File: src/rtl/parking_pkg.sv
// Shared types for the parking gate front end: FSM state encoding,
// event types seen by the arbiter, and the default car-id width.
package parking_pkg;

    typedef enum logic [1:0] {
        ST_IDLE       = 2'b00,
        ST_ENTRY_OPEN = 2'b01,
        ST_EXIT_OPEN  = 2'b10,
        ST_CLOSING    = 2'b11
    } gate_state_t;

    typedef enum logic [1:0] {
        EV_NONE  = 2'b00,
        EV_ENTRY = 2'b01,
        EV_EXIT  = 2'b10
    } event_t;

    localparam int ID_W_DEFAULT = 2;

endpackage

File: src/rtl/btn_debounce.sv
// Conditions one raw active-low button: two-flop synchroniser, a stability
// counter that only lets the level change after DEBOUNCE_CYCLES consecutive
// differing samples, and a registered one-cycle pulse on each press (1->0).
module btn_debounce #(
    parameter int DEBOUNCE_CYCLES = 16
) (
    input  logic clk,
    input  logic reset,
    input  logic btn_n,
    output logic fall_pulse
);

    localparam int CNT_W = (DEBOUNCE_CYCLES > 2) ? $clog2(DEBOUNCE_CYCLES) : 1;
    localparam logic [CNT_W-1:0] CNT_LAST = CNT_W'(DEBOUNCE_CYCLES - 1);

    logic             sync_1;
    logic             sync_2;
    logic             deb_level;
    logic             deb_prev;
    logic [CNT_W-1:0] cnt;

    // Bring the asynchronous button into the clk domain; released level is 1.
    always_ff @(posedge clk or posedge reset) begin
        if (reset) begin
            sync_1 <= 1'b1;
            sync_2 <= 1'b1;
        end else begin
            sync_1 <= btn_n;
            sync_2 <= sync_1;
        end
    end

    // Count consecutive samples that disagree with the debounced level; any
    // agreeing sample restarts the count, so short glitches never toggle it.
    always_ff @(posedge clk or posedge reset) begin
        if (reset) begin
            deb_level <= 1'b1;
            cnt       <= '0;
        end else if (sync_2 == deb_level) begin
            cnt <= '0;
        end else if (cnt == CNT_LAST) begin
            deb_level <= sync_2;
            cnt       <= '0;
        end else begin
            cnt <= cnt + CNT_W'(1);
        end
    end

    // Registered falling-edge detect on the debounced level; release is ignored.
    always_ff @(posedge clk or posedge reset) begin
        if (reset) begin
            deb_prev   <= 1'b1;
            fall_pulse <= 1'b0;
        end else begin
            deb_prev   <= deb_level;
            fall_pulse <= deb_prev & ~deb_level;
        end
    end

endmodule

File: src/rtl/parking_gate_ctrl.sv
// Parking barrier front end: debounces entry/exit buttons, arbitrates them
// against parking_full/parking_empty and runs the open/close sequence.
// Optional build macro PARKING_GATE_EVENT_LATCH_EN keeps the first event seen
// while busy and replays it once the gate is back in IDLE.
//
//  state      | meaning
//  -----------+-----------------------------------------------------
//  IDLE       | gate closed, waiting for an entry/exit event
//  ENTRY_OPEN | entry accepted, barrier open, timer running
//  EXIT_OPEN  | exit accepted, barrier open, timer running
//  CLOSING    | barrier just dropped, one cycle before IDLE
module parking_gate_ctrl
    import parking_pkg::*;
#(
    parameter int DEBOUNCE_CYCLES  = 16,
    parameter int GATE_OPEN_CYCLES = 64,
    parameter int ID_W             = ID_W_DEFAULT
) (
    input  logic            clk,
    input  logic            reset,
    input  logic            entry_btn_n,
    input  logic            exit_btn_n,
    input  logic [ID_W-1:0] car_id_in,
    input  logic            parking_full,
    input  logic            parking_empty,
    output logic            entry_req,
    output logic            exit_req,
    output logic [ID_W-1:0] car_id_out,
    output logic            reject,
    output logic            gate_open,
    output logic            busy,
    output logic [1:0]      state
);

    localparam int TMR_W = (GATE_OPEN_CYCLES > 2) ? $clog2(GATE_OPEN_CYCLES) : 1;
    localparam logic [TMR_W-1:0] TMR_LOAD = TMR_W'(GATE_OPEN_CYCLES - 1);

    logic entry_ev;
    logic exit_ev;

    gate_state_t     state_q, state_d;
    logic [TMR_W-1:0] timer_q, timer_d;
    logic            gate_q, gate_d;
    logic            entry_q, entry_d;
    logic            exit_q, exit_d;
    logic            reject_q, reject_d;
    logic [ID_W-1:0] car_id_q, car_id_d;

    logic            eval_entry;
    logic            eval_exit;
    logic [ID_W-1:0] eval_id;

    btn_debounce #(.DEBOUNCE_CYCLES(DEBOUNCE_CYCLES)) u_entry_deb (
        .clk        (clk),
        .reset      (reset),
        .btn_n      (entry_btn_n),
        .fall_pulse (entry_ev)
    );

    btn_debounce #(.DEBOUNCE_CYCLES(DEBOUNCE_CYCLES)) u_exit_deb (
        .clk        (clk),
        .reset      (reset),
        .btn_n      (exit_btn_n),
        .fall_pulse (exit_ev)
    );

`ifdef PARKING_GATE_EVENT_LATCH_EN
    event_t          pend_type_q, pend_type_d;
    logic [ID_W-1:0] pend_id_q, pend_id_d;

    // Pick what IDLE evaluates: a held event takes precedence over fresh ones;
    // the first event seen while busy is captured, later ones are dropped.
    always_comb begin
        pend_type_d = pend_type_q;
        pend_id_d   = pend_id_q;
        eval_entry  = 1'b0;
        eval_exit   = 1'b0;
        eval_id     = car_id_in;
        if (state_q != ST_IDLE) begin
            if ((pend_type_q == EV_NONE) && (entry_ev || exit_ev)) begin
                pend_type_d = entry_ev ? EV_ENTRY : EV_EXIT;
                pend_id_d   = car_id_in;
            end
        end else if (pend_type_q != EV_NONE) begin
            eval_entry  = (pend_type_q == EV_ENTRY);
            eval_exit   = (pend_type_q == EV_EXIT);
            eval_id     = pend_id_q;
            pend_type_d = EV_NONE;
        end else begin
            eval_entry = entry_ev;
            eval_exit  = exit_ev;
        end
    end

    // One-deep pending event register.
    always_ff @(posedge clk or posedge reset) begin
        if (reset) begin
            pend_type_q <= EV_NONE;
            pend_id_q   <= '0;
        end else begin
            pend_type_q <= pend_type_d;
            pend_id_q   <= pend_id_d;
        end
    end
`else
    // Events only matter in IDLE; anything arriving while busy is discarded.
    always_comb begin
        eval_entry = entry_ev && (state_q == ST_IDLE);
        eval_exit  = exit_ev && (state_q == ST_IDLE);
        eval_id    = car_id_in;
    end
`endif

    // Next state and registered outputs: entry beats exit unless blocked, and
    // a blocked request (or two blocked requests) gives a single reject.
    always_comb begin
        state_d  = state_q;
        timer_d  = timer_q;
        gate_d   = gate_q;
        entry_d  = 1'b0;
        exit_d   = 1'b0;
        reject_d = 1'b0;
        car_id_d = car_id_q;
        case (state_q)
            ST_IDLE: begin
                if (eval_entry && !parking_full) begin
                    entry_d  = 1'b1;
                    car_id_d = eval_id;
                    gate_d   = 1'b1;
                    timer_d  = TMR_LOAD;
                    state_d  = ST_ENTRY_OPEN;
                end else if (eval_exit && !parking_empty) begin
                    exit_d   = 1'b1;
                    car_id_d = eval_id;
                    gate_d   = 1'b1;
                    timer_d  = TMR_LOAD;
                    state_d  = ST_EXIT_OPEN;
                end else if (eval_entry || eval_exit) begin
                    reject_d = 1'b1;
                end
            end
            ST_ENTRY_OPEN, ST_EXIT_OPEN: begin
                if (timer_q == '0) begin
                    gate_d  = 1'b0;
                    state_d = ST_CLOSING;
                end else begin
                    timer_d = timer_q - TMR_W'(1);
                end
            end
            ST_CLOSING: begin
                state_d = ST_IDLE;
            end
            default: begin
                state_d = ST_IDLE;
            end
        endcase
    end

    // State, timer and output registers; reset drops the gate immediately.
    always_ff @(posedge clk or posedge reset) begin
        if (reset) begin
            state_q  <= ST_IDLE;
            timer_q  <= '0;
            gate_q   <= 1'b0;
            entry_q  <= 1'b0;
            exit_q   <= 1'b0;
            reject_q <= 1'b0;
            car_id_q <= '0;
        end else begin
            state_q  <= state_d;
            timer_q  <= timer_d;
            gate_q   <= gate_d;
            entry_q  <= entry_d;
            exit_q   <= exit_d;
            reject_q <= reject_d;
            car_id_q <= car_id_d;
        end
    end

    assign entry_req  = entry_q;
    assign exit_req   = exit_q;
    assign reject     = reject_q;
    assign gate_open  = gate_q;
    assign car_id_out = car_id_q;
    assign state      = state_q;
    assign busy       = (state_q != ST_IDLE);

endmodule
File: config.mk
export PLATFORM = ihp-sg13g2
export DESIGN_NAME = parking_gate_ctrl
export DESIGN_NICKNAME = d
export VERILOG_FILES = /design/src/rtl/parking_pkg.sv /design/src/rtl/btn_debounce.sv /design/src/rtl/parking_gate_ctrl.sv
export SDC_FILE = /design/constraint.sdc
export NUM_CORES = 1
export LEC_CHECK = 0
export BUFFER_PORTS_ARGS = -buffer_cell sg13g2_buf_2
export CELL_PAD_IN_SITES_DETAIL_PLACEMENT = 1
export CELL_PAD_IN_SITES_GLOBAL_PLACEMENT = 2
export CORE_MARGIN = 20
export CORE_UTILIZATION = 30
export CTS_CLUSTER_DIAMETER = 150
export DETAILED_ROUTE_END_ITERATION = 10
export GPL_ROUTABILITY_DRIVEN = 0
export HOLD_SLACK_MARGIN = 0.08
export PLACE_DENSITY_LB_ADDON = 0.1
export RECOVER_POWER = 50
export SYNTH_ARGS = -nofsm -noshare
export SYNTH_HDL_FRONTEND = slang
export SYNTH_SLANG_ARGS = --single-unit
File: constraint.sdc
create_clock -name clk -period 0.9 [get_ports clk]
set_input_delay 0.09 -clock clk [delete_from_list [all_inputs] [get_ports clk]]
set_output_delay 0.09 -clock clk [all_outputs]
set_load 0.02 [all_outputs]
# Word-level counts from Yosys, hierarchy flattened
# Index checks and enable logic that the tools add are counted.
# word_totals
regBits,32
in_bits,8
word_cells,84
# op_classes
addsub,3
eq_ne,10
muxes,27
bitwise,6
reduce_logical,19
# ops
operator,n
6-bit two-way mux,3
4-bit two-way mux,4
1-bit two-way mux,12
6-bit case mux with 2 select lines,1
2-bit two-way mux,5
4-bit by 1-bit adder with 4-bit output (second input constant),2
4-bit == test (second input constant),2
2-bit AND reduction,4
6-bit logical NOT,1
2-bit case mux with 3 select lines,1
3-bit AND reduction,2
2-bit nonzero test,3
6-bit by 1-bit subtractor with 6-bit output (second input constant),1
2-bit == test (second input constant),2
1-bit logical AND,4
2-bit != test (second input constant),2
1-bit NOT,4
3-bit by 1-bit != test with 1-bit output (second input constant),1
1-bit bitwise AND,2
1-bit == test,2
2-bit by 1-bit == test with 1-bit output (second input constant),1
1-bit logical NOT,2
2-bit logical NOT,1
1-bit case mux with 2 select lines,1
other kinds (2),2

# Depth between registers and ports, before layout
# Gate-level depths: netlist of run 1.
# logic_depth
ltp_word,7
mapped_depth,5
mapped_depth_nobuf,4

# By module
# A second synthesis of run 1 with hierarchy kept.
# unflattened
cells_unflattened,110
area_unflattened_um2,2349.6
# by_module_without_submodules
mod,instances,cells_each,area_per_inst_um2,seq_area_each_um2
btn_debounce,2,24,593.3,440.9
parking_gate_ctrl,1,62,1163.0,685.8

# Least setup slack after synthesis of run 1
# No wires, ideal clock.
# synth_path
path_type,flip-flop to flip-flop
startpoint,"register state_q[0], in the netlist state[0]"
endpoint,register timer_q[5]
arrival_ps,818
t_required_ps,783
slack_ps,-34
stages_incl_launch_ff,5
period_less_slack_ps,934
cell_sequence,dfrbpq_1 -> xor2_1 -> nand2_2 -> or4_1 -> and2_1
# synth_between
elab_chain_cells,5
word_cells_on_any_way,14
cone_classes,eq/ne (4); mux (2); reduce/logical (8)
# synth_rtl
item,line_no,text
start: declaration,parking_gate_ctrl.sv:41,"gate_state_t state_q, state_d;"
start signal: assignment,parking_gate_ctrl.sv:170,state_q <= state_d;
2-bit logical NOT,"parking_gate_ctrl.sv:108, parking_gate_ctrl.sv:109, parking_gate_ctrl.sv:124",
"1-bit logical AND, on equally long branches","parking_gate_ctrl.sv:108, parking_gate_ctrl.sv:109",
"1-bit logical AND, on equally long branches","parking_gate_ctrl.sv:126, parking_gate_ctrl.sv:132",
3-bit by 1-bit != test with 1-bit output (no source line) or 6-bit two-way mux (tied branches),-,
3-bit AND reduction (no source line) or 6-bit case mux with 2 select lines (tied branches),-,
end signal: assignment,parking_gate_ctrl.sv:171,timer_q <= timer_d;
end: declaration,parking_gate_ctrl.sv:42,"logic [TMR_W-1:0] timer_q, timer_d;"
# Several ways; a longest one is shown, not always the timed one.
# A chain may end at the register's enable or synchronous reset.

# Final worst setup path of run 1
# layout_path
startpoint,register u_exit_deb.fall_pulse
endpoint,register timer_q[0]
# layout_between
elab_chain_cells,4
# layout_rtl
item,line_no,text
start: declaration,btn_debounce.sv:10,output logic fall_pulse
start signal: assignment,btn_debounce.sv:56,fall_pulse <= deb_prev & ~deb_level;
1-bit logical AND,parking_gate_ctrl.sv:109,eval_exit = exit_ev && (state_q == ST_IDLE);
1-bit logical AND,parking_gate_ctrl.sv:132,end else if (eval_exit && !parking_empty) begin
3-bit by 1-bit != test with 1-bit output (no source line),-,
3-bit AND reduction (no source line),-,
# No other way between the ends.

==> metrics.cfg, run 1 <==
[run_status]
status=finished clean

[timing]
relSlewSlack_pct=90.77
finClkSkew_ns=0.004663
period_share_pct=96.97
max_freq_mhz=1146
slew_viol_final=0
rsz0062_at_grt=yes
setup_viol=0
timing.hold.ws_ns=0.06701
setup_slack_ns=0.02731
hold_viol=0
tightest_slew_ns=0.2315
drv_fanout=0
period_needed_ns=0.8727

[yosys]
ys_types=23
yosysWarningCount=1
synth.avg_cell_area_um2=21.59
synth_seq_cells=32
ys_seq_area_share_pct=67.24
synth_top_area_share_pct=67.24
syn_nets=116
yosys.area.top_type=dfrbpq_1
synthCells=108
syn-cell-area_um2=2332
synth_area_leaders=dfrbpq_1 67%, nor2_1 3.4%, mux2_1 3.1%

[cells_and_area]
final_util_pct=39.49
layout-drive-gt1-share_pct=22.56
area_delta_synth_final_pct=23.74
fill_cells=502
postLayoutCellArea_um2=2885
layout.nets=167
diodes=0

[clock_tree]
cts_tree=built
path_clk_slew_ns=0.04
numCtsBuffers=9
clockBufferDepth=2
root_buffer=buf_4
cts_hold_buf=4
cts_max_level=3
clk_latency_ns=0.22
cts.sinks=32

[worst_setup_path]
arrival_ns=0.97
critPathLaunchType=flop
regToRegEndpoint=timer_q[0]
path_cells=nor2b_2 -> o21ai_1 -> buf_4 -> nor2b_1 -> a22oi_1
cp.required_ns=1.00
slowest_delay_ns=0.18
path_delay_family=compound AO/OA/AOI/OAI gates
r2r_start=u_exit_deb.fall_pulse
path_max_fanout=8
critical_path_class=flop to flop
critical_path.n_buffers_inverters=1
worst-r2r-setup-slack_ns=0.03
worstRegToRegCells=5
critPathSlowestCell=dfrbpq_1
cp-end-kind=flop

[routing]
wire_per_inst_um=23.15
antenna_left=0
drt_iter0_drc=19
viasPerCell=5.390
drt_first_pass_iters=4
drc=0
routed_wl_um=3796
via_count=884

[die]
taps=0
start_util_pct=31.92
dieArea_um2=16420
die_w_um=128.2
chipHeight_um=128.2
num_rows=22
io_pins=17
coreArea_um2=7305

[grt]
grt_max_degree=9
grt_pass1_wl_um=5947
grt_pass1_vias=944
antenna_found_initial=0
track_usage_pct=3.496
gr-total-overflow=0

[placed_design]
dp_hpwl_um=2638
port-buffer-count=16
place_area_um2=2569
preCtsSetupSlack_ns=0.03290

[flow_run]
drv_cap=0

[power]
power_density_nw_per_um2=1052
p_leak_nw=278.2
vdd_drop_max_mv=13.17

[worst_hold_path]
hold_end=exit_req
hold_path.class=input port to flop
hp-start=parking_empty
holdPathStages=3

-- cells in the mapped netlist --
| cell type | n |
|---|---|
| a21oi_1 | 1 |
| mux2_1 | 4 |
| and2_1 | 1 |
| nand4_1 | 4 |
| nand2b_1 | 2 |
| nor3_2 | 1 |
| and3_1 | 1 |
| xor2_1 | 5 |
| nor3_1 | 1 |
| nor2_1 | 11 |
| nor2b_1 | 6 |
| xnor2_1 | 5 |
| nand2_2 | 2 |
| a22oi_1 | 3 |
| nand2_1 | 6 |
| or2_2 | 1 |
| o21ai_1 | 7 |
| or2_1 | 1 |
| inv_1 | 7 |
| buf_4 | 1 |
| dfrbpq_1 | 32 |
| or4_1 | 1 |
| nand3_1 | 5 |
-- tightest hold or removal path: stages --
cell and delay (ns):
buf_2 0.06, nor2b_2 0.04, and3_1 0.08
-- metal layers --
| metal | vias to the layer above | wire, µm | part of all wire [%] | GRT usage, % |
|---|---|---|---|---|
| Metal4 | 0 | 33 | 0.87 | 0 |
| Metal3 | 6 | 1724 | 45 | 5.600 |
| Metal2 | 386 | 2038 | 54 | 8.760 |
| Metal1 | 492 | - | - | - |
| Metal5 | - | 0 | 0 | 0 |
-- cell families after synthesis --
| logic type | count (synthesis) | synth area share [%] |
|---|---|---|
| compound gates | 11 | 4.509 |
| xor+xnor | 10 | 6.226 |
| buf+inv | 8 | 2.257 |
| flops | 32 | 67.24 |
| mux | 4 | 3.113 |
| simple gates | 43 | 16.65 |
-- timing repair --
item,CTS,global route
pin swaps,0,2
setup buffers,0,8
gates resized for setup,2,4
gates cloned,0,0
endpoints found under the setup margin,1,10
hold endpoints to repair,5,1
-- sequential cells by signal, indices dropped and copies added, names as in the netlist, 2 cells and up --
signal,cells
u_exit_deb.cnt,4
state,2
timer_q,6
u_entry_deb.cnt,4
car_id_out,2
-- final cells by class --
type | instances | area, µm² | area share, %
clock buffers | 16 | 181.4 | 6.289
inverters | 7 | 38.10 | 1.321
multi-input cells | 68 | 718.5 | 24.91
flip-flops and latches | 32 | 1575 | 54.59
repair buffers | 41 | 372.0 | 12.89
-- power by group --
group | total, W | switching (W) | internal, W
Combinational | 0.000196 | 0.000103 | 0.0000929
Clock | 0.000817 | 0.000364 | 0.000453
Sequential | 0.00202 | 0.0000402 | 0.00198
-- worst max-delay path by stage --
| stage | startpoint | endpoint | slack, ns | depth (start not counted) |
|---|---|---|---|---|
| 2_1_floorplan | state[1] | timer_q[5] | 0.04 | 4 |
| 3_3_place_gp | timer_q[0] | state[0] | 0.06 | 4 |
| 3_5_place_dp | timer_q[0] | state[0] | 0.03 | 4 |
| 4_1_cts | timer_q[0] | state[0] | 0.01 | 4 |
| 5_1_grt | u_exit_deb.fall_pulse | car_id_out[1] | -0.02 | 4 |
| 6_report | u_exit_deb.fall_pulse | timer_q[0] | 0.03 | 5 |
-- placed cells by master, fill, tap and decap left out --
cell and instances:
nand2_2 2, buf_2 17, dlygate4sd3_1 4, nand4_1 4, xor2_1 5, nor2b_2 1
xnor2_1 5, buf_1 26, mux2_1 4, nor2b_1 5, nor2_1 10, nor2_2 1
nand3_1 5, o21ai_1 7, a21oi_1 1, nor3_2 1, or2_1 1, dfrbpq_1 28
nor3_1 1, dfrbpq_2 4, inv_1 7, nand2b_1 2, and3_1 1, or2_2 1
a22oi_1 3, buf_4 10, or4_1 1, nand2_1 6, and2_1 1
-- stage by stage --
stage / std cells / power, W / TNS [ns]
2_1_floorplan: 108 / 0.002135 / 0
3_3_place_gp: 136 / 0.002205 / 0
3_5_place_dp: 136 / 0.002212 / 0
4_1_cts: 156 / 0.003058 / 0
5_1_grt: 164 / 0.003148 / -0.06332
6_report: 164 / 0.003034 / 0
(Power assumes the default switching activity.)
==> run 2, diff against run 1 <==
RECOVER_POWER = 100   (was 50)
==> run 2 against run 1 <==
Critical path depth unchanged. Clock skew about the same. Non-clock buffer count unchanged. Sequential share of layout area is 0.25 points higher. Register-to-register slack hardly changed. Total power about the same.
==> metrics.cfg, run 2 (synthesized netlist as in run 1, its figures left out) <==
[run_status]
status=finished clean

[clock_tree]
cts.sinks=32  ; unchanged
clockBufferDepth=2  ; unchanged
clk_latency_ns=0.22  ; about the same
cts_hold_buf=4  ; unchanged
root_buffer=buf_4
cts_max_level=3  ; unchanged
cts_tree=built
numCtsBuffers=9  ; unchanged
path_clk_slew_ns=0.04  ; about the same

[timing]
slew_viol_final=0  ; unchanged
setup_viol=0  ; unchanged
rsz0062_at_grt=yes
period_share_pct=98.20  ; +1.2 points
hold_viol=0  ; unchanged
period_needed_ns=0.8838  ; +0.01112 ns
finClkSkew_ns=0.004748  ; +0.00008520 ns
tightest_slew_ns=0.2341  ; +0.002617 ns
max_freq_mhz=1131  ; -1.3%
drv_fanout=0  ; unchanged
relSlewSlack_pct=90.66  ; -0.10 points

[routing]
drc=0  ; unchanged
via_count=887  ; +0.34%
viasPerCell=5.409  ; +0.34%
routed_wl_um=3784  ; -0.32%
drt_iter0_drc=19  ; unchanged
antenna_left=0  ; unchanged
drt_first_pass_iters=4  ; unchanged
wire_per_inst_um=23.07  ; -0.32%

[worst_setup_path]
worst-r2r-setup-slack_ns=0.02  ; about the same
regToRegEndpoint=timer_q[0]
path_delay_family=compound AO/OA/AOI/OAI gates
r2r_start=u_exit_deb.fall_pulse
arrival_ns=0.99  ; +0.02 ns
critPathLaunchType=flop
worstRegToRegCells=5  ; unchanged
path_cells=nor2b_2 -> o21ai_1 -> buf_4 -> nor2b_1 -> a22oi_1
cp-end-kind=flop
path_max_fanout=8  ; unchanged
critical_path_class=flop to flop
critical_path.n_buffers_inverters=1  ; unchanged
cp.required_ns=1.00  ; about the same
slowest_delay_ns=0.18  ; about the same
critPathSlowestCell=dfrbpq_1

[cells_and_area]
largest-register=timer_q
diodes=0  ; unchanged
regArea_um2=1573  ; -0.12%
layout.nets=167  ; unchanged
final_cells=164  ; unchanged
largest_reg_flops=6  ; unchanged
layout_common_cells=34 x buf_1, 29 x dfrbpq_1, 10 x nor2_1, 10 x buf_4, 9 x buf_2
fill_cells=505  ; +0.60%
multi_input_area_um2=718.5  ; unchanged
final_common_cell=buf_1
area_delta_synth_final_pct=23.04
final_util_pct=39.27  ; -0.22 points
reg_top3=timer_q x6, u_entry_deb.cnt x4, u_exit_deb.cnt x4
layout-drive-gt1-share_pct=17.07  ; -5.5 points

[grt]
gr-total-overflow=0  ; unchanged
antenna_found_initial=0  ; unchanged
grt_max_degree=9  ; unchanged
grt_pass1_wl_um=5947  ; unchanged
grt_pass1_vias=944  ; unchanged
track_usage_pct=3.496  ; unchanged

[power]
vdd_drop_max_mv=11.63  ; -12%
p_leak_nw=277.9  ; -0.10%
power_density_nw_per_um2=1057  ; +0.55%

[die]
chipHeight_um=128.2  ; unchanged
taps=0  ; unchanged
start_util_pct=31.92  ; unchanged
dieArea_um2=16420  ; unchanged
coreArea_um2=7305  ; unchanged
die_w_um=128.2  ; unchanged
num_rows=22  ; unchanged
io_pins=17  ; unchanged

[worst_hold_path]
hp-start=parking_empty
hold_end=exit_req
hold_path.class=input port to flop
holdPathStages=3  ; unchanged

[placed_design]
port-buffer-count=16  ; unchanged
place_inst=136  ; unchanged
dp_hpwl_um=2638  ; unchanged

[flow_run]
drv_cap=0  ; unchanged

-- run 2: cell types whose count changed in the layout (fill, tap and decap cells not counted) --
cell,before,now
buf_2,17,9
dfrbpq_2,4,3
dfrbpq_1,28,29
buf_1,26,34
-- run 2: routing by layer --
metal   global-route usage, %  vias to the layer above  routed length [µm]
Metal1                      -                      491                   -
Metal2                  8.760                      390                2030
Metal3                  5.600                        6                1721
Metal4                      0                        0                  32
Metal5                      0                        -                   0
-- run 2: worst reg2reg max path, delay by kind of cell, from the launching register on --
kind	cells	stage delay, ns
AO/OA/AOI/OAI	2	0.21
buffers and inverters	1	0.17
flip-flops	1	0.18
AND/OR/NAND/NOR	2	0.20
-- run 2: worst max-delay path by stage --
stage / from / to / slack [ns] / cells after the start
final: u_exit_deb.fall_pulse / timer_q[0] / 0.02 / 5
after CTS: timer_q[0] / state[0] / 0.01 / 4
after detailed placement: timer_q[0] / state[0] / 0.03 / 4
after global routing: timer_q[2] / state[0] / -0.02 / 4
after global placement: timer_q[0] / state[0] / 0.06 / 4
after floorplan: state[1] / timer_q[5] / 0.04 / 4
-- run 2: stage by stage --
stage                     power, W  hold slack (ns)  setup slack (ns)  setup TNS (ns)  instance area (µm²)
after floorplan           0.002135           0.1408           0.03777               0                 2335
after global placement    0.002205           0.1872           0.05501               0                 2569
after detailed placement  0.002212           0.1861           0.03290               0                 2569
after CTS                 0.003058          0.06976           0.01306               0                 2821
after global routing      0.003144          0.04475          -0.02295         -0.1081                 2869
final                     0.003033          0.06695           0.01619               0                 2869
-- run 2: area by class of cell --
cell class / count / area share (%)
Sequential cell: 32 / 54.84
Inverter: 7 / 1.328
Multi-Input combinational cell: 68 / 25.05
Timing Repair Buffer: 41 / 12.46
Clock buffer: 16 / 6.325
-- run 2: repair_timing --
action | in CTS | in global routing
hold endpoints to repair | 5 | 1
setup endpoints to repair | 1 | 10
pin swaps | 0 | 2
setup buffers | 0 | 8
resized for setup | 2 | 4
-- run 2: power by group --
part	internal (W)	switching, W	total, W
combinational	0.0000897	0.000102	0.000192
sequential	0.00198	0.0000402	0.00202
clock	0.000453	0.000368	0.000821
==> run 3, diff against run 2 <==
CTS_BUF_LIST = sg13g2_buf_8   (was default)
==> run 3 against run 2 <==
Utilization is 0.17 points lower. Cell area is 0.44% lower. Count of clock-buffer cells in the layout is 7 lower. Clock skew is 0.0027 ns lower. Combinational power is 9% lower. Sequential power hardly changed. Routed wire length is 0.40% lower. Largest cell class unchanged. Largest power group unchanged.
==> metrics.cfg, run 3 (synthesized netlist as in run 1, its figures left out) <==
[clock_tree]
cts_max_level=3  ; unchanged
numCtsBuffers=9  ; unchanged
cts_tree=built
cts.sinks=32  ; unchanged
clockBufferDepth=2  ; unchanged
root_buffer=buf_8
path_clk_slew_ns=0.03  ; about the same
clk_latency_ns=0.17  ; -0.05 ns

[timing]
setup_viol=0  ; unchanged
hold_viol=0  ; unchanged
relSlewSlack_pct=90.28  ; -0.38 points
period_share_pct=95.00  ; -3.2 points
max_freq_mhz=1170  ; +3.4%
period_needed_ns=0.8550  ; -0.02885 ns
drv_fanout=0  ; unchanged
finClkSkew_ns=0.002028  ; -0.002720 ns
tightest_slew_ns=0.2436  ; +0.009510 ns
slew_viol_final=0  ; unchanged
rsz0062_at_grt=yes

[worst_setup_path]
critPathSlowestCell=dfrbpq_1
critical_path_class=flop to flop
worst-r2r-setup-slack_ns=0.05  ; +0.03 ns
worstRegToRegCells=5  ; unchanged
regToRegEndpoint=timer_q[0]
critPathLaunchType=flop
cp-end-kind=flop
path_max_fanout=8  ; unchanged
slowest_delay_ns=0.18  ; about the same
arrival_ns=0.90  ; -0.09 ns
r2r_start=u_exit_deb.fall_pulse
path_delay_family=simple AND/OR/NAND/NOR gates
cp.required_ns=0.95  ; -0.05 ns
critical_path.n_buffers_inverters=1  ; unchanged
path_cells=nor2b_2 -> o21ai_1 -> buf_4 -> nor2b_1 -> a22oi_1

[die]
taps=0  ; unchanged
coreArea_um2=7305  ; unchanged
dieArea_um2=16420  ; unchanged
num_rows=22  ; unchanged
start_util_pct=31.92  ; unchanged
die_w_um=128.2  ; unchanged
chipHeight_um=128.2  ; unchanged
io_pins=17  ; unchanged

[cells_and_area]
diodes=0  ; unchanged
reg_top3=timer_q x6, u_entry_deb.cnt x4, u_exit_deb.cnt x4
final_util_pct=39.10  ; -0.17 points
layout-drive-gt1-share_pct=16.67  ; -0.41 points
multi_input_area_um2=714.9  ; -0.50%
largest_reg_flops=6  ; unchanged
final_cells=156  ; -4.9%
regArea_um2=1571  ; -0.12%
fill_cells=505  ; unchanged
area_delta_synth_final_pct=22.49
final_common_cell=dfrbpq_1
postLayoutCellArea_um2=2856  ; -0.44%
layout.nets=159  ; -4.8%
largest-register=timer_q
layout_common_cells=30 x dfrbpq_1, 21 x buf_1, 14 x inv_1

[flow_run]
drv_cap=0  ; unchanged

[placed_design]
dp_hpwl_um=2638  ; unchanged
port-buffer-count=16  ; unchanged
place_area_um2=2569  ; unchanged
place_inst=136  ; unchanged

[grt]
grt_pass1_vias=948  ; +0.42%
grt_max_degree=9  ; unchanged
track_usage_pct=3.603  ; +0.11 points
antenna_found_initial=0  ; unchanged
grt_pass1_wl_um=5997  ; +0.84%
gr-total-overflow=0  ; unchanged

[routing]
drt_iter0_drc=26  ; +7
antenna_left=0  ; unchanged
via_count=868  ; -2.1%
routed_wl_um=3769  ; -0.40%
drc=0  ; unchanged
drt_first_pass_iters=4  ; unchanged
viasPerCell=5.564  ; +2.9%
wire_per_inst_um=24.16  ; +4.7%

[worst_hold_path]
hp-start=car_id_in[1]
hold_end=car_id_out[1]
holdPathStages=2  ; -1
hold_path.class=input port to flop

[power]
vdd_drop_max_mv=7.248  ; -38%
p_leak_nw=279.9  ; +0.72%
power_density_nw_per_um2=1188  ; +12%

[run_status]
status=finished clean

## run 3: repair_timing
action	4_1_cts	5_1_grt
setup endpoints to repair	0	8
hold buffers	2	0
gates resized for setup	0	3
hold endpoints to repair	2	0
setup buffers	0	2
## run 3: final cells by class
cell class	instances	share of cell area [%]
sequential	32	55.02
clock inverter	7	1.334
clock buffer	9	7.433
multi-input combinational	68	25.03
timing repair buffer	33	9.848
inverter	7	1.334
## run 3: worst max-delay path by stage
stage,start,end,cells after the start,slack (ns)
3_5_place_dp,timer_q[0],state[0],4,0.03
3_3_place_gp,timer_q[0],state[0],4,0.06
5_1_grt,state[0],timer_q[3],4,-0.009
4_1_cts,state[0],busy,4,0.02
6_report,u_exit_deb.fall_pulse,timer_q[0],5,0.05
2_1_floorplan,state[1],timer_q[5],4,0.04
## run 3: where the power goes
part	total [W]	switching, W	internal, W
combinational	0.000174	0.0000964	0.0000771
clock	0.00119	0.000436	0.000756
sequential	0.00203	0.0000410	0.00199
## run 3: worst reg2reg max path: stages, from the launching register on
cell and delay [ns]:
dfrbpq_1 0.18, nor2b_2 0.09, o21ai_1 0.14, buf_4 0.16, nor2b_1 0.11, a22oi_1 0.06
## run 3: per-layer routing
layer | track usage [%] | share of wire, % | wire [µm] | vias to the layer above
Metal5 | 0 | 0 | 0 | -
Metal4 | 0 | 0 | 0 | 0
Metal3 | 6.220 | 48 | 1812 | 0
Metal2 | 8.440 | 52 | 1957 | 390
Metal1 | - | - | - | 478
## run 3: through the flow
stage / hold slack [ns] / power, W / setup slack [ns] / TNS [ns]
finish: 0.1161 / 0.003393 / 0.04503 / 0
global route: 0.09997 / 0.003511 / -0.009445 / -0.01943
CTS: 0.1056 / 0.003429 / 0.01793 / 0
detailed placement: 0.1861 / 0.002212 / 0.03290 / 0
global placement: 0.1872 / 0.002205 / 0.05501 / 0
floorplan: 0.1408 / 0.002135 / 0.03777 / 0
